## config.mk

```make
export PLATFORM = ihp-sg13g2
export DESIGN_NAME = fifo_word_serializer
export DESIGN_NICKNAME = d
export VERILOG_FILES = /design/src/rtl/fifo_word_serializer.sv
export SDC_FILE = /design/constraint.sdc
export NUM_CORES = 1
export LEC_CHECK = 0
export BUFFER_PORTS_ARGS = -buffer_cell sg13g2_buf_4
export CAP_MARGIN = 20
export CORE_MARGIN = 25
export CORE_UTILIZATION = 47
export CTS_CLUSTER_SIZE = 5
export DETAILED_ROUTE_END_ITERATION = 7
export PLACE_DENSITY_LB_ADDON = 0.3
export RECOVER_POWER = 100
export SYNTH_ARGS = -nofsm -noshare
export SYNTH_HDL_FRONTEND = slang
export SYNTH_SLANG_ARGS = --single-unit
```

## constraint.sdc

```tcl
create_clock -name CLK -period 2.69 [get_ports CLK]
set_clock_uncertainty 0.15 [all_clocks]
set_input_delay 0.269 -clock CLK [delete_from_list [all_inputs] [get_ports CLK]]
set_output_delay 0.269 -clock CLK [all_outputs]
set_load 0.01 [all_outputs]
```

## src/rtl/fifo_word_serializer.sv

```systemverilog
// fifo_word_serializer: fetches 16-bit words from an upstream FIFO and sends each as a start/data/parity/stop serial frame
// Ports:
//   CLK          system clock, shared with the upstream FIFO
//   RST          synchronous active-high reset, aborts any frame in flight
//   EN           1 permits fetching the next word; a started frame always completes
//   QUEUE_EMPTY  empty flag from the FIFO
//   DOUT         FIFO read data, valid the cycle after RD is sampled
//   RD           registered one-cycle read strobe
//   TX           registered serial line, idle high
//   BUSY         high in every state except IDLE
//   WORD_CNT     frames fully transmitted, wraps modulo 2^16
module fifo_word_serializer #(
    parameter int BIT_TICKS = 4,
    parameter int PARITY_EN = 1
) (
    input  logic        CLK,
    input  logic        RST,
    input  logic        EN,
    input  logic        QUEUE_EMPTY,
    input  logic [15:0] DOUT,
    output logic        RD,
    output logic        TX,
    output logic        BUSY,
    output logic [15:0] WORD_CNT
);
    localparam logic [2:0] IDLE  = 3'd0;
    localparam logic [2:0] REQ   = 3'd1;
    localparam logic [2:0] CAPT  = 3'd2;
    localparam logic [2:0] START = 3'd3;
    localparam logic [2:0] DATA  = 3'd4;
    localparam logic [2:0] PAR   = 3'd5;
    localparam logic [2:0] STOP  = 3'd6;
    localparam logic [7:0] LAST_TICK = 8'(BIT_TICKS - 1);

    logic [2:0]  state;
    logic [15:0] shreg;
    logic [7:0]  tick;
    logic [4:0]  bit_idx;
    logic        parity;
    logic        timed;
    logic        bit_end;
    logic        fetch;

    // START..STOP are the bit-timed states; the tick counter idles at zero elsewhere
    assign timed   = (state >= START) && (state <= STOP);
    assign bit_end = (tick == LAST_TICK);
    assign fetch   = EN && !QUEUE_EMPTY;
    assign BUSY    = (state != IDLE);

    always_ff @(posedge CLK) begin
        if (RST) begin
            state    <= IDLE;
            RD       <= 1'b0;
            TX       <= 1'b1;
            WORD_CNT <= 16'd0;
            shreg    <= 16'd0;
            tick     <= 8'd0;
            bit_idx  <= 5'd0;
            parity   <= 1'b0;
        end else begin
            RD   <= 1'b0;
            tick <= (timed && !bit_end) ? tick + 8'd1 : 8'd0;
            case (state)
                IDLE: begin
                    RD    <= fetch;
                    state <= fetch ? REQ : IDLE;
                end
                REQ: state <= CAPT;
                CAPT: begin
                    shreg   <= DOUT;
                    parity  <= ^DOUT;
                    bit_idx <= 5'd0;
                    TX      <= 1'b0;
                    state   <= START;
                end
                START: begin
                    if (bit_end) begin
                        TX    <= shreg[0];
                        state <= DATA;
                    end
                end
                DATA: begin
                    if (bit_end) begin
                        if (bit_idx == 5'd15) begin
                            TX    <= (PARITY_EN != 0) ? parity : 1'b1;
                            state <= (PARITY_EN != 0) ? PAR : STOP;
                        end else begin
                            // TX takes the next bit directly so it changes only on the bit boundary
                            shreg   <= shreg >> 1;
                            TX      <= shreg[1];
                            bit_idx <= bit_idx + 5'd1;
                        end
                    end
                end
                PAR: begin
                    if (bit_end) begin
                        TX    <= 1'b1;
                        state <= STOP;
                    end
                end
                STOP: begin
                    if (bit_end) begin
                        WORD_CNT <= WORD_CNT + 16'd1;
                        RD       <= fetch;
                        state    <= fetch ? REQ : IDLE;
                    end
                end
                default: state <= IDLE;
            endcase
        end
    end
endmodule

```

## ihp-sg13g2_excerpts/config.mk

```make
# Excerpt of ihp-sg13g2/config.mk
# A value set with ?= is a default, which the design's own settings replace.
export DONT_USE_CELLS += \
sg13g2_lgcp_1 \
sg13g2_sighold \
sg13g2_slgcp_1 \
sg13g2_dfrbp_2
export MIN_ROUTING_LAYER    ?= Metal2
export MAX_ROUTING_LAYER    ?= Metal5
```

## ihp-sg13g2_excerpts/tech.lef

```lef
# Excerpt of ihp-sg13g2/lef/sg13g2_tech.lef
LAYER Metal1
  TYPE ROUTING ;
  DIRECTION HORIZONTAL ;
  PITCH 0.42 ;
  WIDTH 0.16 ;
END Metal1
LAYER Metal2
  TYPE ROUTING ;
  DIRECTION VERTICAL ;
  PITCH 0.48 ;
  WIDTH 0.20 ;
END Metal2
LAYER Metal3
  TYPE ROUTING ;
  DIRECTION HORIZONTAL ;
  PITCH 0.42 ;
  WIDTH 0.20 ;
END Metal3
LAYER Metal4
  TYPE ROUTING ;
  DIRECTION VERTICAL ;
  PITCH 0.48 ;
  WIDTH 0.20 ;
END Metal4
LAYER Metal5
  TYPE ROUTING ;
  DIRECTION HORIZONTAL ;
  PITCH 0.42 ;
  WIDTH 0.20 ;
END Metal5
# Excerpt of ihp-sg13g2/lef/sg13g2_stdcell.lef
SITE CoreSite
  CLASS CORE ;
  SIZE 0.48 BY 3.78 ;
END CoreSite
```

## ihp-sg13g2_excerpts/setRC.tcl

```tcl
# Excerpt of ihp-sg13g2/setRC.tcl
# kohm/um and pF/um, for estimates until the routed wires are extracted.
set_layer_rc -layer Metal2 -resistance 2.53519E-03 -capacitance 1.69121E-04
set_layer_rc -layer Metal3 -resistance 1.54329E-03 -capacitance 1.82832E-04
set_layer_rc -layer Metal4 -resistance 6.31424E-04 -capacitance 1.66454E-04
set_layer_rc -layer Metal5 -resistance 6.84051E-04 -capacitance 8.57431E-05
set_wire_rc -signal -resistance 2.07259E-03 -capacitance 1.73072E-04
set_wire_rc -clock -resistance 2.48603E-03 -capacitance 1.44812E-04
```

## ihp-sg13g2_excerpts/cells.lib

```liberty
/* Excerpt of the cell library that the flow read, with its values unchanged. It holds, for a
   selection of cell families, the type with the most total area after synthesis of run 1. It also
   covers part of the worst setup path after layout of run 1. Some of that path's arcs have their
   delay table, with only the index points near the path's slews and loads. Where several tables fit
   an arc's edges, the slowest sets its delay; tables that set no delay on this path are left out.
   Other cells, attributes and tables are omitted. */
/* ihp-sg13g2/lib/sg13g2_stdcell_typ_1p20V_25C.lib */
library (sg13g2_stdcell_typ_1p20V_25C) {
  delay_model : table_lookup;
  capacitive_load_unit (1,pf);
  leakage_power_unit : "1pW";
  time_unit : "1ns";
  voltage_unit : "1V";
  nom_temperature : 25;
  nom_voltage : 1.2;
  operating_conditions (sg13g2_stdcell_typ_1p20V_25C) {
    process : 1;
    temperature : 25;
    voltage : 1.2;
  }
  lu_table_template (TIMING_DELAY_7x7ds1) {
    variable_1 : input_net_transition;
    variable_2 : total_output_net_capacitance;
  }
  cell (sg13g2_a21o_2) {
    area : 14.5152;
    pin (X) {
      direction : "output";
      function : "((A1*A2)+B1)";
      timing () {
        related_pin : "A2";
        timing_sense : positive_unate;
        timing_type : combinational;
        when : "!B1";
        cell_rise (TIMING_DELAY_7x7ds1) {
          index_1 ("0.3294, 0.6408");
          index_2 ("0.001, 0.0468");
          values ( \
            "0.188454, 0.271042", \
            "0.245533, 0.334261" \
          );
        }
      }
    }
    pin (A1) {
      direction : "input";
      capacitance : 0.00289873;
      rise_capacitance : 0.00286464;
      fall_capacitance : 0.00293283;
    }
    pin (A2) {
      direction : "input";
      capacitance : 0.00289238;
      rise_capacitance : 0.00291945;
      fall_capacitance : 0.00286531;
    }
    pin (B1) {
      direction : "input";
      capacitance : 0.00274853;
      rise_capacitance : 0.00279527;
      fall_capacitance : 0.00270179;
    }
  }
  cell (sg13g2_a221oi_1) {
    area : 14.5152;
    cell_leakage_power : 157.856;
    pin (Y) {
      direction : "output";
      function : "!((A1*A2)+(B1*B2)+C1)";
      timing () {
        related_pin : "A2";
        timing_sense : negative_unate;
        timing_type : combinational;
        when : "(A1 * B1 * !B2 * !C1)";
        cell_rise (TIMING_DELAY_7x7ds1) {
          index_1 ("0.0186, 0.0966, 0.174, 0.3294");
          index_2 ("0.001, 0.0234, 0.039");
          values ( \
            "0.118621, 0.318279, 0.455509", \
            "0.148888, 0.349803, 0.48724", \
            "0.16945, 0.373222, 0.510878", \
            "0.200227, 0.415539, 0.554807" \
          );
        }
      }
    }
    pin (A1) {
      direction : "input";
      capacitance : 0.00296655;
      rise_capacitance : 0.00294125;
      fall_capacitance : 0.00299185;
    }
    pin (A2) {
      direction : "input";
      capacitance : 0.00300247;
      rise_capacitance : 0.00305076;
      fall_capacitance : 0.00295419;
    }
    pin (B1) {
      direction : "input";
      capacitance : 0.00292453;
      rise_capacitance : 0.00291621;
      fall_capacitance : 0.00293285;
    }
    pin (B2) {
      direction : "input";
      capacitance : 0.00302059;
      rise_capacitance : 0.00308525;
      fall_capacitance : 0.00295594;
    }
    pin (C1) {
      direction : "input";
      capacitance : 0.0028559;
      rise_capacitance : 0.00293337;
      fall_capacitance : 0.00277843;
    }
  }
  cell (sg13g2_buf_1) {
    area : 7.2576;
    pin (X) {
      direction : "output";
      function : "A";
      timing () {
        related_pin : "A";
        timing_sense : positive_unate;
        timing_type : combinational;
        cell_fall (TIMING_DELAY_7x7ds1) {
          index_1 ("0.174, 0.3294");
          index_2 ("0.0234, 0.039");
          values ( \
            "0.163464, 0.198522", \
            "0.194589, 0.229552" \
          );
        }
      }
    }
    pin (A) {
      direction : "input";
      capacitance : 0.00226339;
      rise_capacitance : 0.00229273;
      fall_capacitance : 0.00223405;
    }
  }
  cell (sg13g2_dfrbpq_1) {
    area : 48.9888;
    cell_leakage_power : 510.516;
    pin (Q) {
      direction : "output";
      function : "IQ";
      timing () {
        related_pin : "CLK";
        timing_sense : non_unate;
        timing_type : rising_edge;
        cell_fall (TIMING_DELAY_7x7ds1) {
          index_1 ("0.0186, 0.0966, 0.174");
          index_2 ("0.001, 0.0234");
          values ( \
            "0.154285, 0.209118", \
            "0.191894, 0.246853", \
            "0.217177, 0.272107" \
          );
        }
      }
    }
    pin (CLK) {
      direction : "input";
      capacitance : 0.00276968;
      rise_capacitance : 0.00296935;
      fall_capacitance : 0.00253673;
    }
    pin (D) {
      direction : "input";
      capacitance : 0.00141962;
      rise_capacitance : 0.00140953;
      fall_capacitance : 0.00142972;
    }
    pin (RESET_B) {
      direction : "input";
      capacitance : 0.00508666;
      rise_capacitance : 0.00509659;
      fall_capacitance : 0.00507838;
    }
    ff (IQ,IQN) {
      clear : "RESET_B'";
      clocked_on : "CLK";
      next_state : "D";
    }
  }
  cell (sg13g2_mux2_1) {
    area : 18.144;
    cell_leakage_power : 246.339;
    pin (X) {
      direction : "output";
      function : "(!S*A0)+(S*A1)";
    }
    pin (A0) {
      direction : "input";
      capacitance : 0.00278055;
      rise_capacitance : 0.00282301;
      fall_capacitance : 0.00273808;
    }
    pin (A1) {
      direction : "input";
      capacitance : 0.00288461;
      rise_capacitance : 0.0029269;
      fall_capacitance : 0.00284232;
    }
    pin (S) {
      direction : "input";
      capacitance : 0.00505031;
      rise_capacitance : 0.00509659;
      fall_capacitance : 0.00500403;
    }
  }
  cell (sg13g2_nand2_1) {
    area : 7.2576;
    pin (Y) {
      direction : "output";
      function : "!(A*B)";
      timing () {
        related_pin : "B";
        timing_sense : negative_unate;
        timing_type : combinational;
        cell_fall (TIMING_DELAY_7x7ds1) {
          index_1 ("0.0186, 0.0966");
          index_2 ("0.0234, 0.039");
          values ( \
            "0.128175, 0.191859", \
            "0.16506, 0.229528" \
          );
        }
      }
    }
    pin (A) {
      direction : "input";
      capacitance : 0.00288593;
      rise_capacitance : 0.00292764;
      fall_capacitance : 0.00284422;
    }
    pin (B) {
      direction : "input";
      capacitance : 0.00297812;
      rise_capacitance : 0.00309603;
      fall_capacitance : 0.0028602;
    }
  }
  cell (sg13g2_nor2_1) {
    area : 7.2576;
    cell_leakage_power : 82.9235;
    pin (Y) {
      direction : "output";
      function : "!(A+B)";
    }
    pin (A) {
      direction : "input";
      capacitance : 0.00304068;
      rise_capacitance : 0.00301218;
      fall_capacitance : 0.00306918;
    }
    pin (B) {
      direction : "input";
      capacitance : 0.00291906;
      rise_capacitance : 0.00299277;
      fall_capacitance : 0.00284534;
    }
  }
  cell (sg13g2_nor4_1) {
    area : 10.8864;
    pin (Y) {
      direction : "output";
      function : "!(A+B+C+D)";
      timing () {
        related_pin : "B";
        timing_sense : negative_unate;
        timing_type : combinational;
        cell_rise (TIMING_DELAY_7x7ds1) {
          index_1 ("0.0186, 0.0966");
          index_2 ("0.001, 0.0234");
          values ( \
            "0.110973, 0.377816", \
            "0.136035, 0.404107" \
          );
        }
      }
    }
    pin (A) {
      direction : "input";
      capacitance : 0.00298675;
      rise_capacitance : 0.0029524;
      fall_capacitance : 0.00302109;
    }
    pin (B) {
      direction : "input";
      capacitance : 0.003003;
      rise_capacitance : 0.00299387;
      fall_capacitance : 0.00301212;
    }
    pin (C) {
      direction : "input";
      capacitance : 0.00297233;
      rise_capacitance : 0.00298617;
      fall_capacitance : 0.00295848;
    }
    pin (D) {
      direction : "input";
      capacitance : 0.00283259;
      rise_capacitance : 0.00292446;
      fall_capacitance : 0.00274073;
    }
  }
  cell (sg13g2_or4_1) {
    area : 14.5152;
    pin (X) {
      direction : "output";
      function : "(A+B+C+D)";
      timing () {
        related_pin : "B";
        timing_sense : positive_unate;
        timing_type : combinational;
        cell_fall (TIMING_DELAY_7x7ds1) {
          index_1 ("0.0186, 0.0966");
          index_2 ("0.001, 0.0234");
          values ( \
            "0.181325, 0.268258", \
            "0.207851, 0.294941" \
          );
        }
      }
    }
    pin (A) {
      direction : "input";
      capacitance : 0.00258785;
      rise_capacitance : 0.00260102;
      fall_capacitance : 0.00257468;
    }
    pin (B) {
      direction : "input";
      capacitance : 0.00249715;
      rise_capacitance : 0.00253225;
      fall_capacitance : 0.00246206;
    }
    pin (C) {
      direction : "input";
      capacitance : 0.00246439;
      rise_capacitance : 0.00251537;
      fall_capacitance : 0.00241342;
    }
    pin (D) {
      direction : "input";
      capacitance : 0.00238229;
      rise_capacitance : 0.00248657;
      fall_capacitance : 0.00227801;
    }
  }
  cell (sg13g2_xnor2_1) {
    area : 14.5152;
    cell_leakage_power : 194.767;
    pin (Y) {
      direction : "output";
      function : "!(A^B)";
    }
    pin (A) {
      direction : "input";
      capacitance : 0.00562179;
      rise_capacitance : 0.00565498;
      fall_capacitance : 0.0055886;
    }
    pin (B) {
      direction : "input";
      capacitance : 0.00508831;
      rise_capacitance : 0.00510961;
      fall_capacitance : 0.00506701;
    }
  }
}
```

=== Cells and area after synthesis of run 1, for the excerpt's cell types ===
{| class="wikitable"
|+ Instances and area
! cell type !! number !! area of all instances (µm²)
|-
| dfrbpq_1 || 51 || 2498.4
|-
| mux2_1 || 18 || 326.6
|-
| nor2_1 || 42 || 304.8
|-
| xnor2_1 || 19 || 275.8
|-
| a221oi_1 || 15 || 217.7
|-
| buf_1 || 18 || 130.6
|-
| nand2_1 || 14 || 101.6
|-
| a21o_2 || 1 || 14.5
|-
| or4_1 || 1 || 14.5
|-
| nor4_1 || 1 || 10.9
|-
| types not in the excerpt (24) || 132 || 1333.5
|-
| all cells || 312 || 5229.0
|}

=== Cell delays on the worst setup path of the routed design of run 1 ===
With extracted wires. A load is pins plus wire; the timer also models wire resistance, so a delay can differ from the table's value at that load.

* Kind: reg2reg
* Launch clock arrival: 0.2302 ns

{| class="wikitable"
|+ Arcs
! cell type !! arc !! edges !! wire delay to the input (ns) !! input slew (ns) !! fanout !! load (pF) !! cell delay (ns) !! output arrival (ns)
|-
| dfrbpq_1 || CLK->Q || rise->fall || 0.0000 || 0.0495 || 5 || 0.0209 || 0.2179 || 0.4481
|-
| or4_1 || B->X || fall->fall || 0.0001 || 0.0717 || 4 || 0.0156 || 0.2562 || 0.7043
|-
| nor4_1 || B->Y || fall->rise || 0.0002 || 0.0833 || 4 || 0.0186 || 0.3419 || 1.0464
|-
| a21o_2 || A2->X || rise->rise || 0.0004 || 0.3567 || 2 || 0.0079 || 0.2060 || 1.2528
|-
| nand2_1 || B->Y || rise->fall || 0.0001 || 0.0436 || 8 || 0.0377 || 0.1981 || 1.4509
|-
| buf_1 || A->X || fall->fall || 0.0006 || 0.2207 || 8 || 0.0344 || 0.1972 || 1.6486
|-
| a221oi_1 || A2->Y || fall->rise || 0.0003 || 0.1135 || 1 || 0.0043 || 0.1830 || 1.8319
|}

* Data arrival time: 1.8319 ns
* Required time: 2.6261 ns
* Path slack: 0.7942 ns

==> results of run 1 <==
==> state kept, by name (all words and copies together) (netlist names) <==
| signal | flops |
|---|---|
| shreg | 16 |
| bit_idx | 5 |
| state | 3 |
| WORD_CNT | 16 |
| tick | 8 |
| TX | 1 |
| parity | 1 |
| RD | 1 |
==> how the worst max path moves through the flow <==
stage             from           end
2_1_floorplan  tick[4]     shreg[10]
5_1_grt        tick[4]     shreg[10]
4_1_cts        tick[4]  WORD_CNT[15]
3_5_place_dp   tick[4]  WORD_CNT[14]
6_report       tick[4]      shreg[7]
3_3_place_gp   tick[4]  WORD_CNT[15]
==> stage by stage <==
step                total power, µW  instances
floorplan                      1160        362
global placement               1200        402
detailed placement             1200        402
CTS                            1490        416
global route                   1540        416
finish                         1480        416
==> worst register-to-register path, delay by kind of cell (launching register included) <==
kind	cells	stage delay, ps
AND/OR/NAND/NOR	3	800
AO/OA/AOI/OAI	2	390
flip-flops	1	220
buffers and inverters	1	200
==> layout by cell type (no fill, tap or decap), types with 3 or more instances in the layout <==
master	instances
dfrbpq_1	51
tiehi	51
nor2_1	42
buf_1	36
buf_4	28
inv_1	27
xnor2_1	19
nand3_1	18
mux2_1	18
xor2_1	17
nand2_1	15
a221oi_1	15
a21oi_1	14
o21ai_1	12
nand4_1	11
and2_1	6
dlygate4sd2_1	5
or3_1	4
nor3_1	4
and3_1	4
nor2b_1	3
==> Yosys cell counts, drive strengths merged <==
| library cell | count | area [µm²] |
|---|---|---|
| a22oi | 2 | 21.7 |
| and4 | 1 | 14.5 |
| or3 | 4 | 50.8 |
| a221oi | 15 | 218 |
| buf | 20 | 178 |
| nand2 | 16 | 123 |
| nand4 | 11 | 120 |
| tiehi | 1 | 7.26 |
| xor2 | 17 | 247 |
| nand2b | 2 | 18.1 |
| and3 | 4 | 50.8 |
| nand3 | 18 | 163 |
| nor4 | 2 | 32.7 |
| xnor2 | 19 | 276 |
| inv | 22 | 122 |
| a21oi | 14 | 127 |
| nor2b | 3 | 27.2 |
| a21o | 2 | 27.2 |
| and2 | 6 | 54.4 |
| nand3b | 2 | 25.4 |
| mux2 | 18 | 327 |
| or4 | 1 | 14.5 |
| nor2 | 43 | 316 |
| or2 | 2 | 18.1 |
| nor3 | 4 | 43.5 |
| dfrbpq | 51 | 2500 |
| o21ai | 12 | 109 |
==> logic make-up after synthesis <==
| family | after synthesis | synth area share (%) |
|---|---|---|
| AOI/OAI and AO/OA | 45 | 9.61 |
| muxes | 18 | 6.25 |
| DFF | 51 | 47.8 |
| xor gates and xnor gates | 36 | 9.99 |
| buffers and inverters | 42 | 5.73 |
| and+or+nand+nor | 119 | 20.5 |
| other | 1 | 0.139 |
==> area by class of cell <==
cell class / instances / area (µm²) / area share, %
inverters: 22 / 120 / 1.94
multi-input cells: 218 / 2400 / 39.0
flip-flops and latches: 51 / 2500 / 40.6
clock inverters: 5 / 27.2 / 0.442
tie cells: 51 / 370 / 6.01
clock buffers: 9 / 131 / 2.12
repair buffers: 60 / 610 / 9.90
==> routing by layer <==
metal   share of wire, %  up-vias
Metal3                43       38
Metal5              0.27        -
Metal2                54     1007
Metal4               2.4        3
Metal1                 -     1264
==> power by group through the flow <==
stage	logic (µW)	clock network [µW]	registers (µW)
floorplan	86.7	0	1070
global placement	125	0	1070
detailed placement	127	0	1080
CTS	127	307	1060
global route	141	336	1060
finish	126	295	1060
==> impl_metrics.tcl, run 1 <==
set metrics [dict create \
    postCtsHoldBufs 0 \
    dieArea_um2 24200 \
    vias_per_cell 5.56 \
    cp-start-kind "register" \
    path_clk_slew_ps 50 \
    grt_pass1_vias 2457 \
    cp.required_ps 2630 \
    crit_type "reg -> reg" \
    reg2reg_depth 6 \
    grt_use_metal4_pct 0 \
    fin_ws_ps 794 \
    clock_latency_ps 230 \
    hold_viol_final 0 \
    routed_wl_um 9110 \
    wl_metal2_um 4950 \
    die_y_um 155 \
    drc 0 \
    drv_fanout 0 \
    period_needed_ps 1900 \
    p_comb_share_pct 8.5 \
    slew_viol_final 0 \
    antenna_cells 0 \
    max-clock-path-buffers 2 \
    fin_crit_sh_pct 70.5 \
    rr_endpoint "shreg[7]" \
    grt_max_degree 9 \
    start_util_pct 49.0 \
    rr_startpoint "tick[4]" \
    cp_top_family "simple AND/OR/NAND/NOR gates" \
    clkSinkCount 51 \
    maxCapViolCount 0 \
    ys_warn_count 1 \
    cts-resized-gates 0 \
    cts_buffers 9 \
    chipWidth_um 155 \
    ir_drop_mv 1.88 \
    critical_path.max_stage_delay_ps 340 \
    utilization_pct 57.7 \
    power_density_nw_per_um2 240 \
    port_buffers 38 \
    design_area_um2 6160 \
    grtUsagemetal2_pct 14.4 \
    cp.depth 6 \
    wl_metal3_um 3910 \
    holdPathStages 2 \
    drtAntennaViolNets 0 \
    arrival_ps 1830 \
    htree_levels 3 \
    routabilityCongestion 0.509 \
    gr-total-overflow 0 \
    end_kind "register" \
    path_buf_inv 1 \
    wl_per_cell_um 21.9 \
    area_growth_pct 17.8 \
    initialDrtViolationCount 120 \
    nWellTaps 0 \
    relSlewSlack_pct 82.3 \
    grt.total_usage_pct 5.40 \
    finalSetupViolations 0 \
    place_area_um2 6130 \
    p_int_uw 1240 \
    r2r_slack_ps 790 \
    cp_cell_sequence "or4_1 > nor4_1 > a21o_2 > nand2_1 > buf_1 > a221oi_1" \
    wl_metal4_um 215 \
    layout-drive-gt1-share_pct 7.45 \
    fmax_ghz 0.527 \
    synth_cell_types 34 \
    p_clk_share_pct 19.9 \
    holdCritPathClass "in -> reg" \
    finalSetupTns_ps 0 \
    root_buffer "buf_4" \
    fillers 603 \
    synth_area_um2 5230 \
    grt_pass1_wl_um 15000 \
    rows 27 \
    crit_slowest_cell "nor4_1" \
    p_sw_uw 243 \
    hp-start "RST" \
    netSwitchingFraction_pct 16.4 \
    dp_slack_ps 964 \
    synthesis.instances 312 \
    io_pins 39 \
    tightest_slew_ps 445 \
    cts_setup_buffers 0 \
    coreArea_um2 10700 \
    grt-busiest-layer "Metal2" \
    num_vias 2312 \
    leakagePower_uw 0.301 \
    tritoncts "done" \
    seq_power_share_pct 71.6 \
    ys_seq_area_share_pct 47.8 \
    nets 433 \
    dr.pass1.iters 4 \
    metal3_usage_pct 7.99 \
    cp_max_fo 8 \
    grt_setup_unrepaired "false" \
    min_to "shreg[14]" \
    whs_ps 31.3 \
    hpwl_um 7240 \
    ys_ff_latch 51 \
    status "finished clean" \
    antenna_found_initial 0 \
    post_synth.cell_area_avg_um2 16.8 \
]
Note: power is estimated with default switching activity, not from simulation.
==> run 2: changes to the inputs <==
ABC_AREA = 1   (was not set)
clock period = 1.7 ns   (was 2.69 ns; I/O delays follow)
==> impl_metrics.tcl, run 2 <==
set metrics [dict create \
    drtAntennaViolNets 0 \
    status "finished clean" \
    synth.most_common_cell "dfrbpq_1" \
    synth_cell_types 21 \
    coreArea_um2 9860 \
    nets 445 \
    period_needed_ps 1500 \
    grt_pass1_wl_um 13400 \
    root_buffer "buf_4" \
    hpwl_um 6620 \
    die_y_um 151 \
    tritoncts "done" \
    rr_startpoint "state[0]" \
    slew_viol_final 0 \
    start_util_pct 48.5 \
    chipWidth_um 151 \
    rows 26 \
    post_synth.cell_area_avg_um2 15.1 \
    netSwitchingFraction_pct 23.7 \
    cts_buffers 9 \
    ys_seq_area_share_pct 52.2 \
    synthesis.instances 316 \
    end_kind "register" \
    p_int_uw 2300 \
    io_pins 39 \
    fmax_ghz 0.668 \
    arrival_ps 1450 \
    cp_max_fo 7 \
    p_comb_share_pct 21.0 \
    wl_per_cell_um 19.1 \
    drv_fanout 0 \
    final_cell_mix "dfrbpq_1, tiehi, a21oi_1" \
    startpoint "state[0]" \
    ir_drop_mv 4.61 \
    leakagePower_uw 0.269 \
    gr-total-overflow 0 \
    routed_wl_um 8190 \
    seq_power_share_pct 63.8 \
    post_synth_most_frequent_cells "dfrbpq_1, a21oi_1, nor2_1" \
    port_buffers 38 \
    p_clk_share_pct 15.3 \
    fin_crit_sh_pct 88.0 \
    power_density_nw_per_um2 515 \
    initialDrtViolationCount 141 \
    cp-start-kind "register" \
    synth.area.top_cells "dfrbpq_1, a21oi_1, nor3_1" \
    ys_warn_count 1 \
    clock_latency_ps 230 \
    synth_top_cell_area_share_pct 52.2 \
    finalSetupTns_ps 0 \
    max-clock-path-buffers 2 \
    p_sw_uw 717 \
    nWellTaps 0 \
    crit_type "reg -> reg" \
    layout-drive-gt1-share_pct 8.88 \
    synth_area_um2 4780 \
    grt_setup_unrepaired "false" \
    whs_ps 43.8 \
    ys_ff_latch 51 \
    cp.required_ps 1650 \
    clkSinkCount 51 \
    finalSetupViolations 0 \
    vias_per_cell 5.14 \
    grt.total_usage_pct 5.22 \
    yosysTopAreaCell "dfrbpq_1" \
    htree_levels 3 \
    antenna_found_initial 0 \
    tightest_slew_ps 328 \
    maxCapViolCount 0 \
    top_regs "WORD_CNT (16), shreg (16), tick (8)" \
    grt_pass1_vias 2266 \
    area_growth_pct 22.6 \
    path_clk_slew_ps 50 \
    dieArea_um2 22800 \
    routabilityCongestion 0.479 \
    dr.pass1.iters 4 \
    drc 0 \
    synthFlopType "dfrbpq_1" \
    hold_viol_final 0 \
    relSlewSlack_pct 86.9 \
    num_vias 2199 \
    fillers 553 \
    grt_max_degree 9 \
    utilization_pct 59.5 \
    holdCritPathClass "in -> reg" \
    antenna_cells 0 \
    place_area_um2 5740 \
    hp-start "DOUT[10]" \
    design_area_um2 5870 \
]
run 2: layout make-up:
cell class	instances	area [µm²]	share of cell area, %
tie cells	51	370	6.31
inverters	32	174	2.97
clock inverters	5	27.2	0.464
multi-input cells	220	2020	34.5
flip-flops and latches	51	2500	42.6
clock buffers	9	131	2.23
repair buffers	60	644	11.0
run 2: path summary, 6_finish.rpt:
| path | endpoint | cells after the start | slack [ps] |
|---|---|---|---|
| worst max register to register | shreg[13] | 11 | 200 |
| worst min-delay path | shreg[10] | 4 | 40 |
| worst min register to register | bit_idx[4] | 2 | 140 |
| worst max-delay path | shreg[13] | 11 | 200 |
run 2: critical path, stage by stage (launching register included):
cell and delay, ps:
dfrbpq_1 210, inv_1 70, nand2_1 90, nor2_2 100
inv_1 90, nor2_1 90, nand2_1 80, nand2_1 60
buf_4 110, buf_1 150, o21ai_1 80, a21oi_1 70
run 2: kinds of logic after synthesis:
logic type / after synthesis / share of synthesized area [%]
compound gates: 72 / 13.7
xor+xnor: 19 / 5.76
buf+inv: 44 / 5.61
flops: 51 / 52.2
other cells: 1 / 0.152
simple gates: 129 / 22.5
run 2: power groups by stage:
stage,clock network (µW),logic [µW],registers [µW]
6_report,461,633,1930
5_1_grt,532,720,1940
4_1_cts,486,641,1930
3_5_place_dp,0,633,1950
3_3_place_gp,0,616,1940
2_1_floorplan,0,439,1930
run 2: what timing repair did:
action | 4_1_cts | 5_1_grt
endpoints found under the hold margin | 7 | 1
cloned | 0 | 0
resized for setup | 1 | 3
pin swaps | 0 | 1
hold buffers | 3 | 1
setup buffers | 0 | 1
endpoints found under the setup margin | 1 | 9
run 2: metal layers:
metal	wire (µm)	global-route usage, %	part of all wire [%]
Metal2	4520	13.6	55
Metal3	3540	7.93	43
Metal4	128	0	1.6
Metal5	0	0	0
run 2: metrics by stage:
stage / setup WS, ps / power (µW) / cells
finish: 203 / 3020 / 428
global route: 29.7 / 3190 / 428
floorplan: 356 / 2370 / 366
detailed placement: 1.48 / 2580 / 409
CTS: 134 / 3050 / 426
global placement: 55.5 / 2560 / 409
